===== src/rtl/if_stage.sv =====
// Instruction fetch + IF/ID register; fetches one word per cycle when memory is ready, ID updates one edge after acceptance.
// Wait states hold IMemAddr; a word that arrives while ID is stalled is parked; redirects during a fetch finish that fetch, then discard it.
module if_stage #(
  parameter logic [31:0] PC_RESET = 32'h0000_0000
) (
  input  logic        clk,
  input  logic        rst_n,
  input  logic        PCEn,
  input  logic        IF_ID_En,
  input  logic        BranchTaken,
  input  logic [31:0] BranchTarget,
  input  logic        JumpTaken,
  input  logic [31:0] JumpTarget,
  output logic        IMemReq,
  output logic [31:0] IMemAddr,
  input  logic        IMemReady,
  input  logic [31:0] IMemRdata,
  output logic [31:0] Instr_ID,
  output logic [31:0] PCPlus4_ID,
  output logic        Valid_ID,
  output logic        Stall_IF
);

  typedef enum logic [1:0] {S_IDLE, S_REQ, S_HOLD, S_DROP} state_t;

  state_t      state_q, state_d;
  logic [31:0] pc_q, pc_d;
  logic [31:0] pend_tgt_q, pend_tgt_d;
  logic [31:0] buf_q, buf_d;
  logic [31:0] instr_q, instr_d;
  logic [31:0] pcp4_q, pcp4_d;
  logic        valid_q, valid_d;
  logic        req_q, req_d;

  logic        redirect;
  logic        consume;
  logic        word_avail;
  logic [31:0] target;
  logic [31:0] word;
  logic [31:0] pc_plus4;

  always_comb begin
    redirect   = (BranchTaken | JumpTaken) & PCEn;
    target     = BranchTaken ? BranchTarget : JumpTarget;
    consume    = PCEn & IF_ID_En;
    word_avail = ((state_q == S_REQ) && IMemReady) || (state_q == S_HOLD);
    word       = (state_q == S_HOLD) ? buf_q : IMemRdata;
    pc_plus4   = pc_q + 32'd4;

    state_d    = state_q;
    pc_d       = pc_q;
    pend_tgt_d = pend_tgt_q;
    buf_d      = buf_q;
    instr_d    = instr_q;
    pcp4_d     = pcp4_q;
    valid_d    = valid_q;

    case (state_q)
      S_IDLE: state_d = S_REQ;
      S_REQ: begin
        if (IMemReady) begin
          if (redirect) begin
            pc_d = target;
          end else if (consume) begin
            pc_d = pc_plus4;
          end else begin
            buf_d   = IMemRdata;
            state_d = S_HOLD;
          end
        end else if (redirect) begin
          pend_tgt_d = target;
          state_d    = S_DROP;
        end
      end
      S_HOLD: begin
        if (redirect) begin
          pc_d    = target;
          state_d = S_REQ;
        end else if (consume) begin
          pc_d    = pc_plus4;
          state_d = S_REQ;
        end
      end
      S_DROP: begin
        // The in-flight request must complete; a newer redirect replaces the pending target.
        if (redirect) begin
          pend_tgt_d = target;
        end
        if (IMemReady) begin
          pc_d    = redirect ? target : pend_tgt_q;
          state_d = S_REQ;
        end
      end
      default: state_d = S_IDLE;
    endcase

    req_d = (state_d == S_REQ) || (state_d == S_DROP);

    if (IF_ID_En) begin
      if (word_avail && consume && !redirect) begin
        instr_d = word;
        pcp4_d  = pc_plus4;
        valid_d = 1'b1;
      end else begin
        instr_d = 32'h0;
        valid_d = 1'b0;
      end
    end
  end

  always_ff @(posedge clk or negedge rst_n) begin
    if (!rst_n) begin
      state_q    <= S_IDLE;
      pc_q       <= PC_RESET;
      pend_tgt_q <= 32'h0;
      buf_q      <= 32'h0;
      instr_q    <= 32'h0;
      pcp4_q     <= 32'h0;
      valid_q    <= 1'b0;
      req_q      <= 1'b0;
    end else begin
      state_q    <= state_d;
      pc_q       <= pc_d;
      pend_tgt_q <= pend_tgt_d;
      buf_q      <= buf_d;
      instr_q    <= instr_d;
      pcp4_q     <= pcp4_d;
      valid_q    <= valid_d;
      req_q      <= req_d;
    end
  end

  assign IMemReq    = req_q;
  assign IMemAddr   = pc_q;
  assign Instr_ID   = instr_q;
  assign PCPlus4_ID = pcp4_q;
  assign Valid_ID   = valid_q;
  assign Stall_IF   = ~word_avail;

endmodule

===== config.mk =====
export PLATFORM = asap7
export DESIGN_NAME = if_stage
export DESIGN_NICKNAME = d
export VERILOG_FILES = /design/src/rtl/if_stage.sv
export SDC_FILE = /design/constraint.sdc
export NUM_CORES = 1
export LEC_CHECK = 0
export ABC_AREA = 1
export BUFFER_PORTS_ARGS = -buffer_cell BUFx2_ASAP7_75t_R
export CAP_MARGIN = 30
export CORE_MARGIN = 2.5
export CORE_UTILIZATION = 46
export CORNER = BC
export DETAILED_ROUTE_END_ITERATION = 8
export PLACE_DENSITY = 0.69
export SYNTH_ARGS = -nofsm -noshare
export SYNTH_HDL_FRONTEND = slang
export SYNTH_SLANG_ARGS = --single-unit

===== constraint.sdc =====
# times in ps, capacitances in fF
create_clock -name clk -period 440 [get_ports clk]
set_clock_uncertainty 5 [all_clocks]
set_input_delay 22 -clock clk [delete_from_list [all_inputs] [get_ports clk]]
set_output_delay 22 -clock clk [all_outputs]
set_load 0.5 [all_outputs]

Yosys cells after proc, flatten, opt, wreduce, memory -nomap -nowiden
Cells that the tools add are included.
Widths: inputs -> output; s select.
{"block": "word_totals", "register_bits": 164, "in_bits": 103}
{"block": "classes", "add_sub_neg": 1, "n_eq_ne": 8, "n_mux": 20, "reduce_logical": 13, "n_bitwise": 6}
{"cell": "$mux 32", "count": 9}
{"cell": "$pmux 32 s3", "count": 1}
{"cell": "$pmux 32 s2", "count": 1}
{"cell": "$add 32x3->32 const B", "count": 1}
{"cell": "$mux 2", "count": 7}
{"cell": "$pmux 2 s4", "count": 1}
{"cell": "$eq 2x2->1 const B", "count": 3}
{"cell": "$ne 2x2->1 const B", "count": 3}
{"cell": "$eq 2x1->1 const B", "count": 2}
{"cell": "$reduce_and 2->1", "count": 2}
{"cell": "$reduce_and 4->1", "count": 1}
{"cell": "$logic_and 1x1->1", "count": 3}
{"cell": "$not 1->1", "count": 3}
{"cell": "$reduce_and 3->1", "count": 1}
{"cell": "$reduce_bool 3->1", "count": 1}
{"cell": "$and 1x1->1", "count": 2}
{"cell": "$logic_not 2->1", "count": 1}
{"cell": "$logic_or 1x1->1", "count": 2}
{"cell": "$reduce_bool 2->1", "count": 1}
{"cell": "$logic_not 1->1", "count": 1}
{"cell": "$mux 1", "count": 1}
{"cell": "$or 1x1->1", "count": 1}

Longest topological paths before layout
Gate-level depths: netlist of the first run.
{"block": "depth", "ltp_word": 7, "ltp_mapped": 10, "mapped_depth_nobuf": 9}

Worst setup path after synthesis of the first run
Ideal clock, no wire load.
{"block": "synth_timing", "kind": "register -> register", "start": "register pc_q[2] (netlist: IMemAddr[2])", "end": "register pc_q[11] (netlist: IMemAddr[11])", "synth_period_minus_slack_ps": 208.9, "arrival_time_ps": 188.8, "path_slack_ps": 231.1, "path_stages_with_launch": 8, "path_buffers": 0, "setup_ps": 15.1, "cell_sequence": "DFFASRHQNx1 -> NOR2x2 -> NAND2x1 -> NOR2x2 -> NAND2x1 -> XOR2x2 -> NAND2x1 -> AOI21x1"}
{"block": "synth_between", "elab_chain_cells": 5}
{"element": "start: declaration", "line_no": "27", "rtl": "logic [31:0] pc_q, pc_d;"}
{"element": "start signal: assignment", "line_no": "123", "rtl": "pc_q <= pc_d;"}
{"element": "$add 32x3->32 *", "line_no": "48", "rtl": "pc_plus4 = pc_q + 32'd4;"}
{"element": "$mux 32 *", "line_no": "64, 79"}
{"element": "$mux 32 *", "line_no": "62", "rtl": "if (redirect) begin"}
{"element": "$mux 32", "line_no": "61", "rtl": "if (IMemReady) begin"}
{"element": "$pmux 32 s3 *", "line_no": "58", "rtl": "case (state_q)"}
Every way passes the cells marked *; elsewhere a longest branch is shown, timed or not. The select of a mux whose other input is x is not followed.
A chain may end at the register's enable or synchronous reset.

Worst setup path after layout of the first run
{"block": "layout_timing", "start": "register state_q[1]", "end": "register pend_tgt_q[0]"}
{"block": "layout_between", "elab_chain_cells": 3}
{"element": "start: declaration", "line_no": "26", "rtl": "state_t state_q, state_d;"}
{"element": "start signal: assignment", "line_no": "122", "rtl": "state_q <= state_d;"}
{"element": "$eq 2x1->1 / $eq 2x2->1 (equally long branches)", "line_no": "58"}
{"element": "$ne 2x2->1 (no source line) / $reduce_bool 2->1 (equally long branches)"}
{"element": "$reduce_and 2->1 (no source line)"}
{"element": "end signal: assignment", "line_no": "124", "rtl": "pend_tgt_q <= pend_tgt_d;"}
{"element": "end: declaration", "line_no": "28", "rtl": "logic [31:0] pend_tgt_q, pend_tgt_d;"}
Several ways; a longest one is shown, not always the timed one.

==> results of run 1 <==
-- sequential cells by signal (all words and copies together), names as in the netlist --
register    flops
Instr_ID       32
buf_q          32
PCPlus4_ID     32
pend_tgt_q     32
IMemAddr       32
Valid_ID        1
state_q         2
-- synth_stat cells --
cell           n  area share (%)
DFFASRHQNx1  163              43
NOR2x1       142             8.7
INVx1        139             4.3
AO21x1       115             7.1
NAND2x1       85             5.2
AOI21x1       81             6.6
AND2x2        77             4.7
BUFx2         47             2.4
OAI22x1       43             4.4
OAI21x1       32             2.6
AO22x1        19             1.8
OA21x2        19             1.4
NAND3x1       15             1.7
XOR2x2        13             1.5
BUFx3         10            0.61
AND3x1         5            0.31
INVx2          5            0.20
NOR3x1         5            0.56
AO31x2         4            0.66
BUFx6f         4            0.41
NOR2x2         3            0.31
AOI22x1        2            0.20
BUFx4f         2            0.16
OA211x2        2            0.16
AND4x1         1           0.072
AO21x2         1           0.072
AO32x1         1           0.082
AOI211x1       1            0.12
OR2x2          1           0.061
OR3x1          1           0.061
TIEHIx1        1           0.031
XNOR2x2        1            0.11
-- final cells by class --
cell class / count / area (um2)
fillers: 1675 / 117
multi-input cells: 669 / 69.1
flip-flops and latches: 163 / 61.8
repair buffers: 439 / 32.7
tie cells: 163 / 7.13
inverters: 144 / 6.37
well taps: 128 / 3.73
clock buffers: 18 / 3.54
clock inverters: 14 / 1.47
-- worst max-delay path: cells and delay by family, from the launching register on --
family	cells	cell delay, ps
AO/OA/AOI/OAI	2	42
flip-flops	1	55
AND/OR/NAND/NOR	2	51
buffers and inverters	3	126
-- power by group --
part	internal (uW)	total, uW	switching (uW)
Clock	245	484	239
Sequential	741	893	152
Combinational	504	1060	555
-- through the flow --
stage                     cell area, um2  instances
after global routing                 186       1738
after detailed placement             164       1482
after CTS                            185       1734
after global placement               164       1482
after floorplan                      149       1202
final                                186       1738
-- timing repair --
item | 4_1_cts | 5_1_grt
hold endpoints to repair | 161 | 12
gates resized for setup | 0 | 0
hold buffers | 220 | 3
-- cells in the final DEF (no fill, tap or decap), types with 15 or more instances in the layout --
cell	instances
AOI21x1	81
NAND2x1	84
NOR2x1	141
OAI21x1	32
AND2x2	77
INVx1	139
TIEHIx1	163
BUFx10	16
OA21x2	19
NAND3x1	15
BUFx2	423
DFFASRHQNx1	163
OAI22x1	43
AO22x1	19
AO21x1	115
-- logic make-up after synthesis --
family          share of synthesized area (%)
simple gates                             21.7
compound gates                           25.2
buf+inv                                  8.07
flops                                    43.4
xor+xnor                                 1.58
other cells                            0.0307
-- metal layers --
layer  global-route usage (%)  share of wire [%]  vias up
M1                          -                  -     4295
M2                       20.0                 37     6079
M3                       16.8                 46      684
M4                       3.70                 13      122
M5                       2.28                3.8        0
M6                          0                  0        0
M7                          0                  0        -
-- worst paths after layout --
| path | startpoint | slack, ps | endpoint |
|---|---|---|---|
| max in group asynchronous | rst_n | 346 | Instr_ID[12]$_DFFE_PN0P_ |
| min reg2reg | PCPlus4_ID[21]$_DFFE_PN0P_ | 33 | PCPlus4_ID[21]$_DFFE_PN0P_ |
| min | rst_n | -2 | PCPlus4_ID[17]$_DFFE_PN0P_ |
| max reg2reg | state_q[1]$_DFF_PN0_ | 149 | pend_tgt_q[0]$_DFFE_PN0P_ |
| min in group clk | IMemRdata[2] | 3 | Instr_ID[2]$_DFFE_PN0P_ |
| max | state_q[1]$_DFF_PN0_ | 149 | pend_tgt_q[0]$_DFFE_PN0P_ |
==> impl_metrics.sql, run 1 <==
INSERT INTO impl_metrics (metric_group, metric, value, unit) VALUES
('outcome', 'status', 'complete, but fails checks', ''),
('outcome', 'violations', 'negative hold slack', ''),
('pwr', 'powerDensity', '13100', 'mW/mm2'),
('cts', 'htreeDepth', '4', ''),
('route', 'initialDrtViolationCount', '230', ''),
('placement', 'dpl_worst_slack', '114', 'ps'),
('synth', 'avgSynthCellArea', '0.137', 'um2'),
('cts', 'cts_inserted_buffers', '17', ''),
('placement', 'gp_weighted_congestion', '0.553', ''),
('pwr', 'worst_ir_drop_vdd', '3790', 'uV'),
('route', 'total_drc_errors_in_the_routed_layout', '0', ''),
('final_layout', 'final_core_util', '61.3', '%'),
('timing', 'final-hold-violation-count', '1', ''),
('pwr', 'static-leakage-power', '0.0897', 'uW'),
('synth', 'mappedNetlistArea', '142', 'um2'),
('timing', 'layout_worst_path_cycle_share', '66.1', '%'),
('synth', 'synth_cell_type_count', '32', ''),
('cts', 'root_buffer', 'BUFx4', ''),
('timing', 'timing.final.setup_violations', '0', ''),
('setup_path', 'crit_path_top_delay_cell', 'INVx1', ''),
('setup_path', 'criticalPathCategory', 'register to register', ''),
('synth', 'yosysWarnings', '1', ''),
('timing', 'min_period', '291', 'ps'),
('cts', 'clkSlewWorstSetupHoldPaths', '15', 'ps'),
('route', 'drt_pre_antenna_iters', '4', ''),
('floorplanning', 'floorplan.io_pins', '202', ''),
('setup_path', 'crit_path_max_fanout', '32', ''),
('route', 'detail_route.wl_per_cell', '2.16', 'um'),
('route', 'route.m4.wl', '471', 'um'),
('setup_path', 'ff2ff_path_depth', '7', ''),
('timing', 'worst_slew_pin_slew', '196', 'ps'),
('route', 'm2_length', '1410', 'um'),
('timing', 'setup_ws', '149', 'ps'),
('setup_path', 'crit_arrival', '345', 'ps'),
('placement', 'io_buffers', '201', ''),
('floorplanning', 'fp.coreArea', '303', 'um2'),
('final_layout', 'synthToLayoutAreaGrowth', '30.6', '%'),
('setup_path', 'cpPeakStageDelay', '76', 'ps'),
('floorplanning', 'fp.dieArea', '510', 'um2'),
('final_layout', 'design.final.nets', '1700', ''),
('setup_path', 'cp_data_required_time', '494', 'ps'),
('timing', 'slew-limit-headroom', '38.6', '%'),
('pwr', 'fin_total_pwr', '2440', 'uW'),
('global_route', 'grt_pass1_vias', '10219', ''),
('setup_path', 'start_kind', 'register', ''),
('setup_path', 'worstPathCellList', 'NOR2x1 > AO21x1 > BUFx3 > AND2x2 > INVx1 > AOI22x1 > BUFx2', ''),
('timing', 'holdWs', '-1.92', 'ps'),
('timing', 'fmax', '3440', 'MHz'),
('cts', 'clock_latency', '64', 'ps'),
('synth', 'register_area_share_after_synthesis', '43.4', '%'),
('floorplanning', 'fp-row-count', '64', ''),
('route', 'ant_nets', '0', ''),
('final_layout', 'insertedDiodeCount', '0', ''),
('synth', 'yosys_register_bits', '163', ''),
('hold_path', 'worstHoldPathType', 'input port to async pin', ''),
('route', 'route.vias.total', '11180', ''),
('route', 'finalWirelength', '3750', 'um'),
('floorplanning', 'initial_cell_density_of_the_core', '46.9', '%'),
('timing', 'setup_repair_after_global_routing_missed_its_margin', 'false', ''),
('global_route', 'grt_start_max_net_pins', '77', ''),
('job', 'number_of_violations_of_the_max_capacitance_limit', '0', ''),
('cts', 'post-cts-setup-buffers', '0', ''),
('setup_path', 'endpoint_kind', 'register', ''),
('route', 'm3WireLength', '1730', 'um'),
('cts', 'cts.path.max_buffers', '2', ''),
('global_route', 'globalRouteOverflowTotal', '0', ''),
('synth', 'synthesis.instances', '1040', ''),
('floorplanning', 'die_width', '22.6', 'um'),
('cts', 'cts_num_sinks', '163', ''),
('timing', 'timing.setup.tns', '0', 'ps'),
('floorplanning', 'fp.dieH', '22.6', 'um'),
('cts', 'tritoncts_clock_tree', 'built', ''),
('global_route', 'first_pass_grt_wire_length', '5720', 'um'),
('final_layout', 'drive_gt1_share', '37.3', '%'),
('placement', 'place.detailed.hpwl', '2700', 'um'),
('timing', 'timing_max_transition_violations_final', '0', ''),
('route', 'detail_route.vias_per_cell', '6.43', ''),
('global_route', 'gr-usage-all-layers', '8.74', '%');
Note: power is estimated with default switching activity, not from simulation.
==> inputs of run 2 (changes only) <==
ABC_AREA = 0   (was 1)
PLACE_DENSITY = 0.7   (was 0.69)
clock period = 300 ps   (was 440 ps; I/O delays follow)
==> run 2 against run 1 <==
Against the previous run: highest routed layer unchanged; cell count down 3.9%; flip-flop and latch count stayed put; largest power group is now registers; synthesized cell count fell by 11%; area after synthesis down 7.2%; the run now ends clean.
==> impl_metrics.sql, run 2 <==
INSERT INTO impl_metrics (metric_group, metric, value, unit) VALUES
('outcome', 'status', 'complete, no violations', ''),
('global_route', 'first_pass_grt_wire_length', '5630', 'um'),
('synth', 'yosys_register_bits', '163', ''),
('cts', 'post_cts.resized_instances', '0', ''),
('setup_path', 'critical_path_buf_inv_count', '4', ''),
('synth', 'synth_area_leaders', 'DFFASRHQNx1 (47%), NAND2x1 (5.4%), AO21x1 (5.1%)', ''),
('timing', 'final-hold-violation-count', '0', ''),
('global_route', 'grt_pass1_vias', '10020', ''),
('timing', 'timing.final.setup_violations', '0', ''),
('timing', 'slew-limit-headroom', '50.1', '%'),
('route', 'route.m4.wl', '460', 'um'),
('final_layout', 'design.final.nets', '1636', ''),
('cts', 'cts_num_sinks', '163', ''),
('pwr', 'worst_ir_drop_vdd', '6750', 'uV'),
('synth', 'synthesis.instances', '928', ''),
('route', 'drt_pre_antenna_iters', '4', ''),
('setup_path', 'worst_path_depth', '6', ''),
('final_layout', 'final_design_area_no_fill', '180', 'um2'),
('synth', 'register_area_share_after_synthesis', '46.8', '%'),
('final_layout', 'synthToLayoutAreaGrowth', '36.1', '%'),
('setup_path', 'crit_path_max_fanout', '61', ''),
('route', 'initialDrtViolationCount', '286', ''),
('setup_path', 'cp_data_required_time', '280', 'ps'),
('route', 'm2_length', '1400', 'um'),
('floorplanning', 'fp.dieArea', '482', 'um2'),
('floorplanning', 'fp.coreArea', '283', 'um2'),
('floorplanning', 'fp-row-count', '62', ''),
('hold_path', 'worstHoldPathType', 'input port to async pin', ''),
('setup_path', 'criticalPathCategory', 'register to output pin', ''),
('timing', 'timing.setup.tns', '0', 'ps'),
('timing', 'timing_max_transition_violations_final', '0', ''),
('timing', 'fmax', '3650', 'MHz'),
('timing', 'worst_slew_pin_slew', '160', 'ps'),
('placement', 'dpl-instance-area', '154', 'um2'),
('pwr', 'powerDensity', '19400', 'mW/mm2'),
('setup_path', 'ff2ff_path_depth', '5', ''),
('final_layout', 'drive_gt1_share', '43.6', '%'),
('cts', 'root_buffer', 'BUFx4', ''),
('setup_path', 'critical-path-top-delay-family', 'buffers and inverters', ''),
('route', 'detail_route.wl_per_cell', '2.23', 'um'),
('route', 'finalWirelength', '3720', 'um'),
('floorplanning', 'fp.dieH', '21.9', 'um'),
('setup_path', 'setup.worst_path.start', 'state_q[1]$_DFF_PN0_', ''),
('cts', 'htreeDepth', '4', ''),
('placement', 'io_buffers', '201', ''),
('global_route', 'grt_start_max_net_pins', '65', ''),
('setup_path', 'endpoint', 'Stall_IF', ''),
('cts', 'cts.path.max_buffers', '2', ''),
('setup_path', 'regToRegStartpoint', 'state_q[0]$_DFF_PN0_', ''),
('timing', 'layout_worst_path_cycle_share', '91.3', '%'),
('final_layout', 'most_used_cells_in_the_layout_excluding_fill_and_tap_cells', 'BUFx2 (474), DFFASRHQNx1 (163), TIEHIx1 (163), INVx1 (107), NAND2x1 (81)', ''),
('timing', 'min_period', '274', 'ps'),
('synth', 'postSynth.topFlopCell', 'DFFASRHQNx1', ''),
('floorplanning', 'initial_cell_density_of_the_core', '46.7', '%'),
('global_route', 'gr-usage-all-layers', '9.17', '%'),
('setup_path', 'crit_path_top_delay_cell', 'DFFASRHQNx1', ''),
('route', 'm3WireLength', '1710', 'um'),
('final_layout', 'most_common_library_cell_in_the_layout_ignoring_fill_and_taps', 'BUFx2', ''),
('synth', 'synthDominantAreaCellType', 'DFFASRHQNx1', ''),
('synth', 'synth_cell_type_count', '34', ''),
('setup_path', 'crit_arrival', '254', 'ps'),
('cts', 'clkSlewWorstSetupHoldPaths', '13', 'ps'),
('floorplanning', 'floorplan.io_pins', '202', ''),
('route', 'route.top_layer_used', 'M5', ''),
('pwr', 'static-leakage-power', '0.0882', 'uW'),
('setup_path', 'ff2ff_setup_slack', '40', 'ps'),
('route', 'detail_route.vias_per_cell', '6.71', ''),
('setup_path', 'cpPeakStageDelay', '54', 'ps'),
('synth', 'yosysWarnings', '1', ''),
('setup_path', 'cpMostUsedCell', 'INVx1', ''),
('floorplanning', 'die_width', '21.9', 'um'),
('synth', 'yosys-top-cells-count', 'DFFASRHQNx1 (163), INVx1 (107), NAND2x1 (82)', ''),
('placement', 'place.detailed.hpwl', '2620', 'um'),
('job', 'number_of_violations_of_the_max_capacitance_limit', '0', ''),
('route', 'total_drc_errors_in_the_routed_layout', '0', ''),
('cts', 'clock_latency', '64', 'ps'),
('global_route', 'globalRouteOverflowTotal', '0', ''),
('route', 'route.vias.total', '11212', ''),
('synth', 'mappedNetlistArea', '132', 'um2'),
('synth', 'avgSynthCellArea', '0.142', 'um2'),
('placement', 'gp_weighted_congestion', '0.571', ''),
('route', 'ant_nets', '0', ''),
('setup_path', 'worstPathCellList', 'INVx1 > NAND2x2 > BUFx6f > NAND2x1 > INVx1 > BUFx2', ''),
('synth', 'area_fraction_of_the_dominant_cell_type_after_synthesis', '46.8', '%'),
('synth', 'ys_async_sr_fraction', '100', '%'),
('setup_path', 'endpoint_kind', 'output pin', ''),
('setup_path', 'start_kind', 'register', ''),
('cts', 'tritoncts_clock_tree', 'built', ''),
('synth', 'most_numerous_cell_in_the_yosys_netlist', 'DFFASRHQNx1', ''),
('cts', 'cts_inserted_buffers', '17', ''),
('final_layout', 'insertedDiodeCount', '0', ''),
('timing', 'setup_repair_after_global_routing_missed_its_margin', 'false', ''),
('setup_path', 'regToRegEndpoint', 'Instr_ID[7]$_DFFE_PN0P_', '');
==> run 2: power breakdown <==
group	internal (uW)	leakage (uW)	total, uW	switching [uW]
Clock	408	0.00474	752	344
Sequential	1130	0.0187	1400	265
Combinational	728	0.0648	1340	615
Total	2270	0.0882	3490	1220
==> run 2: final cells by class <==
class                           count  area [um2]
Clock buffer                       20        4.07
Clock inverter                     12        1.31
Fill cell                        1500         103
Inverter                          107        4.68
Multi-Input combinational cell    582        59.9
Sequential cell                   163        61.8
Tap cell                          124        3.62
Tie cell                          163        7.13
Timing Repair Buffer              499        37.2
==> run 2: worst reg2reg max path, stage by stage, from the launching register on <==
cell and delay [ps]:
DFFASRHQNx1 61, OR2x2 37, AND3x1 23, AOI21x1 43
BUFx3 40, AO32x1 36
==> run 2: cells by family (layout without fill, tap and decap cells) <==
| family | count (synthesis) | in the layout | share of synthesized area (%) |
|---|---|---|---|
| flops | 163 | 163 | 46.8 |
| buf+inv | 182 | 638 | 7.88 |
| other cells | 1 | 163 | 0.0331 |
| simple gates | 273 | 273 | 18.5 |
| xor+xnor | 11 | 11 | 1.36 |
| compound gates | 298 | 298 | 25.4 |
==> run 2: stage by stage <==
step                util [%]  hold WS (ps)  setup WS (ps)  instances  power, uW
floorplan                  -         -6.90           55.8       1090       2240
global placement        54.6          26.8           48.3       1364       2600
detailed placement      54.6          26.8           45.7       1364       2610
CTS                     63.5         0.884           18.5       1670       3500
global route            63.5         0.220           13.8       1670       3610
finish                  63.5          1.63           26.2       1670       3490
==> run 2: routing by layer <==
| metal | GRT usage (%) | vias up |
|---|---|---|
| M7 | 0 | - |
| M6 | 0 | 0 |
| M3 | 17.3 | 796 |
| M4 | 3.95 | 136 |
| M1 | - | 4195 |
| M5 | 2.64 | 0 |
| M2 | 21.1 | 6085 |
==> run 2: worst min-delay path by stage <==
| stage | depth (start not counted) | end | startpoint | slack [ps] |
|---|---|---|---|---|
| global placement | 2 | buf_q[2]$_DFFE_PN0P_ | IMemRdata[2] | 27 |
| detailed placement | 2 | buf_q[6]$_DFFE_PN0P_ | IMemRdata[6] | 27 |
| CTS | 6 | IMemAddr[20]$_DFFE_PN0P_ | BranchTarget[20] | 0.9 |
| finish | 5 | IMemAddr[31]$_DFFE_PN0P_ | rst_n | 2 |
| global route | 5 | Instr_ID[12]$_DFFE_PN0P_ | rst_n | 0.2 |
| floorplan | 0 | IMemAddr[0]$_DFFE_PN0P_ | rst_n | -7 |
==> run 2: what timing repair did <==
action | in CTS | in global routing
setup buffers | 0 | 0
endpoints found under the hold margin | 176 | 0
hold buffers | 274 | 0
endpoints found under the setup margin | 0 | 0
==> inputs of run 3 (changes only) <==
REMOVE_ABC_BUFFERS = 1   (was not set)
clock period = 257 ps   (was 300 ps; I/O delays follow)
==> run 3 against run 2 <==
Against the previous run: core utilization is 1.5 points higher; largest power group is now combinational logic; register-to-register slack worse by 28 ps; highest routed layer unchanged; critical endpoint is now PCPlus4_ID[20]$_DFFE_PN0P_; largest cell class unchanged; global-route usage rose by 0.23 points.
==> impl_metrics.sql, run 3 (synthesis results as in run 2) <==
INSERT INTO impl_metrics (metric_group, metric, value, unit) VALUES
('setup_path', 'regToRegStartpoint', 'IMemAddr[11]$_DFFE_PN0P_', ''),
('route', 'ant_nets', '0', ''),
('route', 'm2_length', '1240', 'um'),
('pwr', 'switching_share', '35.1', '%'),
('setup_path', 'endpoint_kind', 'register', ''),
('pwr', 'static-leakage-power', '0.0918', 'uW'),
('final_layout', 'synthToLayoutAreaGrowth', '39.3', '%'),
('final_layout', 'insertedDiodeCount', '0', ''),
('timing', 'holdWs', '2.27', 'ps'),
('placement', 'place.detailed.hpwl', '2650', 'um'),
('pwr', 'power.switching', '1460', 'uW'),
('route', 'drt_pre_antenna_iters', '4', ''),
('timing', 'timing.final.setup_violations', '0', ''),
('cts', 'clkSlewWorstSetupHoldPaths', '14', 'ps'),
('setup_path', 'ff2ff_setup_slack', '12', 'ps'),
('route', 'm3WireLength', '1820', 'um'),
('cts', 'cts.path.max_buffers', '2', ''),
('floorplanning', 'fp.dieArea', '482', 'um2'),
('setup_path', 'criticalPathCategory', 'register to register', ''),
('timing', 'slew-limit-headroom', '73.8', '%'),
('job', 'number_of_violations_of_the_max_capacitance_limit', '0', ''),
('cts', 'cts_num_sinks', '163', ''),
('setup_path', 'ff2ff_path_depth', '6', ''),
('floorplanning', 'fp.coreArea', '283', 'um2'),
('final_layout', 'most_used_cells_in_the_layout_excluding_fill_and_tap_cells', 'BUFx2 (486), DFFASRHQNx1 (163), TIEHIx1 (163), INVx1 (107), NAND2x1 (81)', ''),
('global_route', 'globalRouteOverflowTotal', '0', ''),
('global_route', 'gr-usage-all-layers', '9.39', '%'),
('cts', 'root_buffer', 'BUFx4', ''),
('pwr', 'p_comb_share', '42.1', '%'),
('floorplanning', 'floorplan.io_pins', '202', ''),
('timing', 'layout_worst_path_cycle_share', '95.4', '%'),
('route', 'route.m4.wl', '600', 'um'),
('setup_path', 'endpoint', 'PCPlus4_ID[20]$_DFFE_PN0P_', ''),
('pwr', 'powerDensity', '22600', 'mW/mm2'),
('pwr', 'fin_total_pwr', '4160', 'uW'),
('global_route', 'first_pass_grt_wire_length', '5850', 'um'),
('outcome', 'status', 'complete, no violations', ''),
('route', 'detail_route.wl_per_cell', '2.21', 'um'),
('timing', 'min_period', '245', 'ps'),
('global_route', 'grt_pass1_vias', '10769', ''),
('floorplanning', 'die_width', '21.9', 'um'),
('floorplanning', 'fp.dieH', '21.9', 'um'),
('final_layout', 'design.final.nets', '1681', ''),
('setup_path', 'start_kind', 'register', ''),
('floorplanning', 'initial_cell_density_of_the_core', '46.7', '%'),
('pwr', 'seq_power_share', '37.5', '%'),
('final_layout', 'post_layout_nonfiller_instances', '1715', ''),
('placement', 'dpl.cell_count', '1398', ''),
('cts', 'htreeDepth', '4', ''),
('pwr', 'worst_ir_drop_vdd', '6660', 'uV'),
('timing', 'final-hold-violation-count', '0', ''),
('final_layout', 'drive_gt1_share', '45.3', '%'),
('setup_path', 'cp_data_required_time', '302', 'ps'),
('floorplanning', 'fp-row-count', '62', ''),
('route', 'finalWirelength', '3800', 'um'),
('setup_path', 'regToRegEndpoint', 'PCPlus4_ID[20]$_DFFE_PN0P_', ''),
('pwr', 'clock_group_share_of_total_power', '20.5', '%'),
('cts', 'clock_latency', '64', 'ps'),
('route', 'initialDrtViolationCount', '319', ''),
('setup_path', 'setup.worst_path.start', 'IMemAddr[11]$_DFFE_PN0P_', ''),
('setup_path', 'crit_path_max_fanout', '12', ''),
('route', 'route.vias.total', '11532', ''),
('cts', 'cts_inserted_buffers', '17', ''),
('timing', 'timing_max_transition_violations_final', '0', ''),
('route', 'total_drc_errors_in_the_routed_layout', '0', ''),
('timing', 'setup_repair_after_global_routing_missed_its_margin', 'false', ''),
('setup_path', 'crit_arrival', '290', 'ps'),
('timing', 'worst_slew_pin_slew', '83.9', 'ps'),
('placement', 'io_buffers', '201', ''),
('final_layout', 'filler_cell_count', '1471', ''),
('hold_path', 'worstHoldPathType', 'input port to register', ''),
('placement', 'gp_weighted_congestion', '0.553', ''),
('final_layout', 'most_common_library_cell_in_the_layout_ignoring_fill_and_taps', 'BUFx2', ''),
('pwr', 'cell_internal_pwr', '2700', 'uW'),
('cts', 'tritoncts_clock_tree', 'built', ''),
('global_route', 'grt_start_max_net_pins', '46', ''),
('timing', 'timing.setup.tns', '0', 'ps'),
('timing', 'fmax', '4080', 'MHz'),
('route', 'detail_route.vias_per_cell', '6.72', '');
==> run 3: cell types whose count changed in the layout (fill, tap and decap cells not counted), sizes merged <==
cell	change
INV	-1
CKINVDC	+1
BUF	+45
==> run 3: cell type report <==
cell class,count,area [um2],area share (%)
flip-flops and latches,163,61.8,33.6
multi-input cells,582,59.9,32.6
repair buffers,544,41.5,22.5
tie cells,163,7.13,3.88
inverters,107,4.68,2.54
clock buffers,20,3.79,2.06
well taps,124,3.62,1.97
clock inverters,12,1.57,0.856
==> run 3: critical path: stages (launching register included) <==
cell and delay, ps:
DFFASRHQNx1 53, OR5x1 39, OR4x2 43, BUFx3 28
NOR2x1 22, XNOR2x2 25, AO21x1 13
==> run 3: power groups by stage <==
| stage | Clock (uW) | Sequential (uW) | Combinational [uW] |
|---|---|---|---|
| CTS | 856 | 1560 | 1750 |
| finish | 851 | 1560 | 1750 |
| global placement | 0 | 1570 | 1560 |
| detailed placement | 0 | 1580 | 1570 |
| global route | 885 | 1570 | 1840 |
| floorplan | 0 | 1610 | 963 |
==> run 3: what timing repair did <==
item	CTS	global route
gates resized for setup	0	1
hold buffers	283	2
setup endpoints to repair	0	1
setup buffers	0	0
endpoints found under the hold margin	292	6
==> run 3: how the worst min path moves through the flow <==
stage	startpoint	endpoint	cells past startpoint
floorplan	rst_n	IMemAddr[0]$_DFFE_PN0P_	0
global placement	rst_n	PCPlus4_ID[7]$_DFFE_PN0P_	1
detailed placement	rst_n	PCPlus4_ID[8]$_DFFE_PN0P_	1
CTS	BranchTarget[29]	IMemAddr[29]$_DFFE_PN0P_	6
global route	BranchTarget[23]	IMemAddr[23]$_DFFE_PN0P_	6
finish	BranchTarget[28]	IMemAddr[28]$_DFFE_PN0P_	6
==> run 3: per-layer routing <==
layer | share of wire [%] | global-route usage (%) | vias up
M1 | - | - | 4285
M2 | 33 | 20.1 | 6180
M3 | 48 | 18.9 | 932
M4 | 16 | 4.50 | 135
M5 | 3.6 | 2.34 | 0
M6 | 0 | 0 | 0
M7 | 0 | 0 | -
==> run 3: through the flow <==
stage	utilization, %	instance area, um2	setup WS (ps)
2_1_floorplan	-	133	-296
3_3_place_gp	55.8	158	12.3
3_5_place_dp	55.8	158	9.83
4_1_cts	65.0	184	7.64
5_1_grt	65.0	184	5.33
6_report	65.0	184	11.9
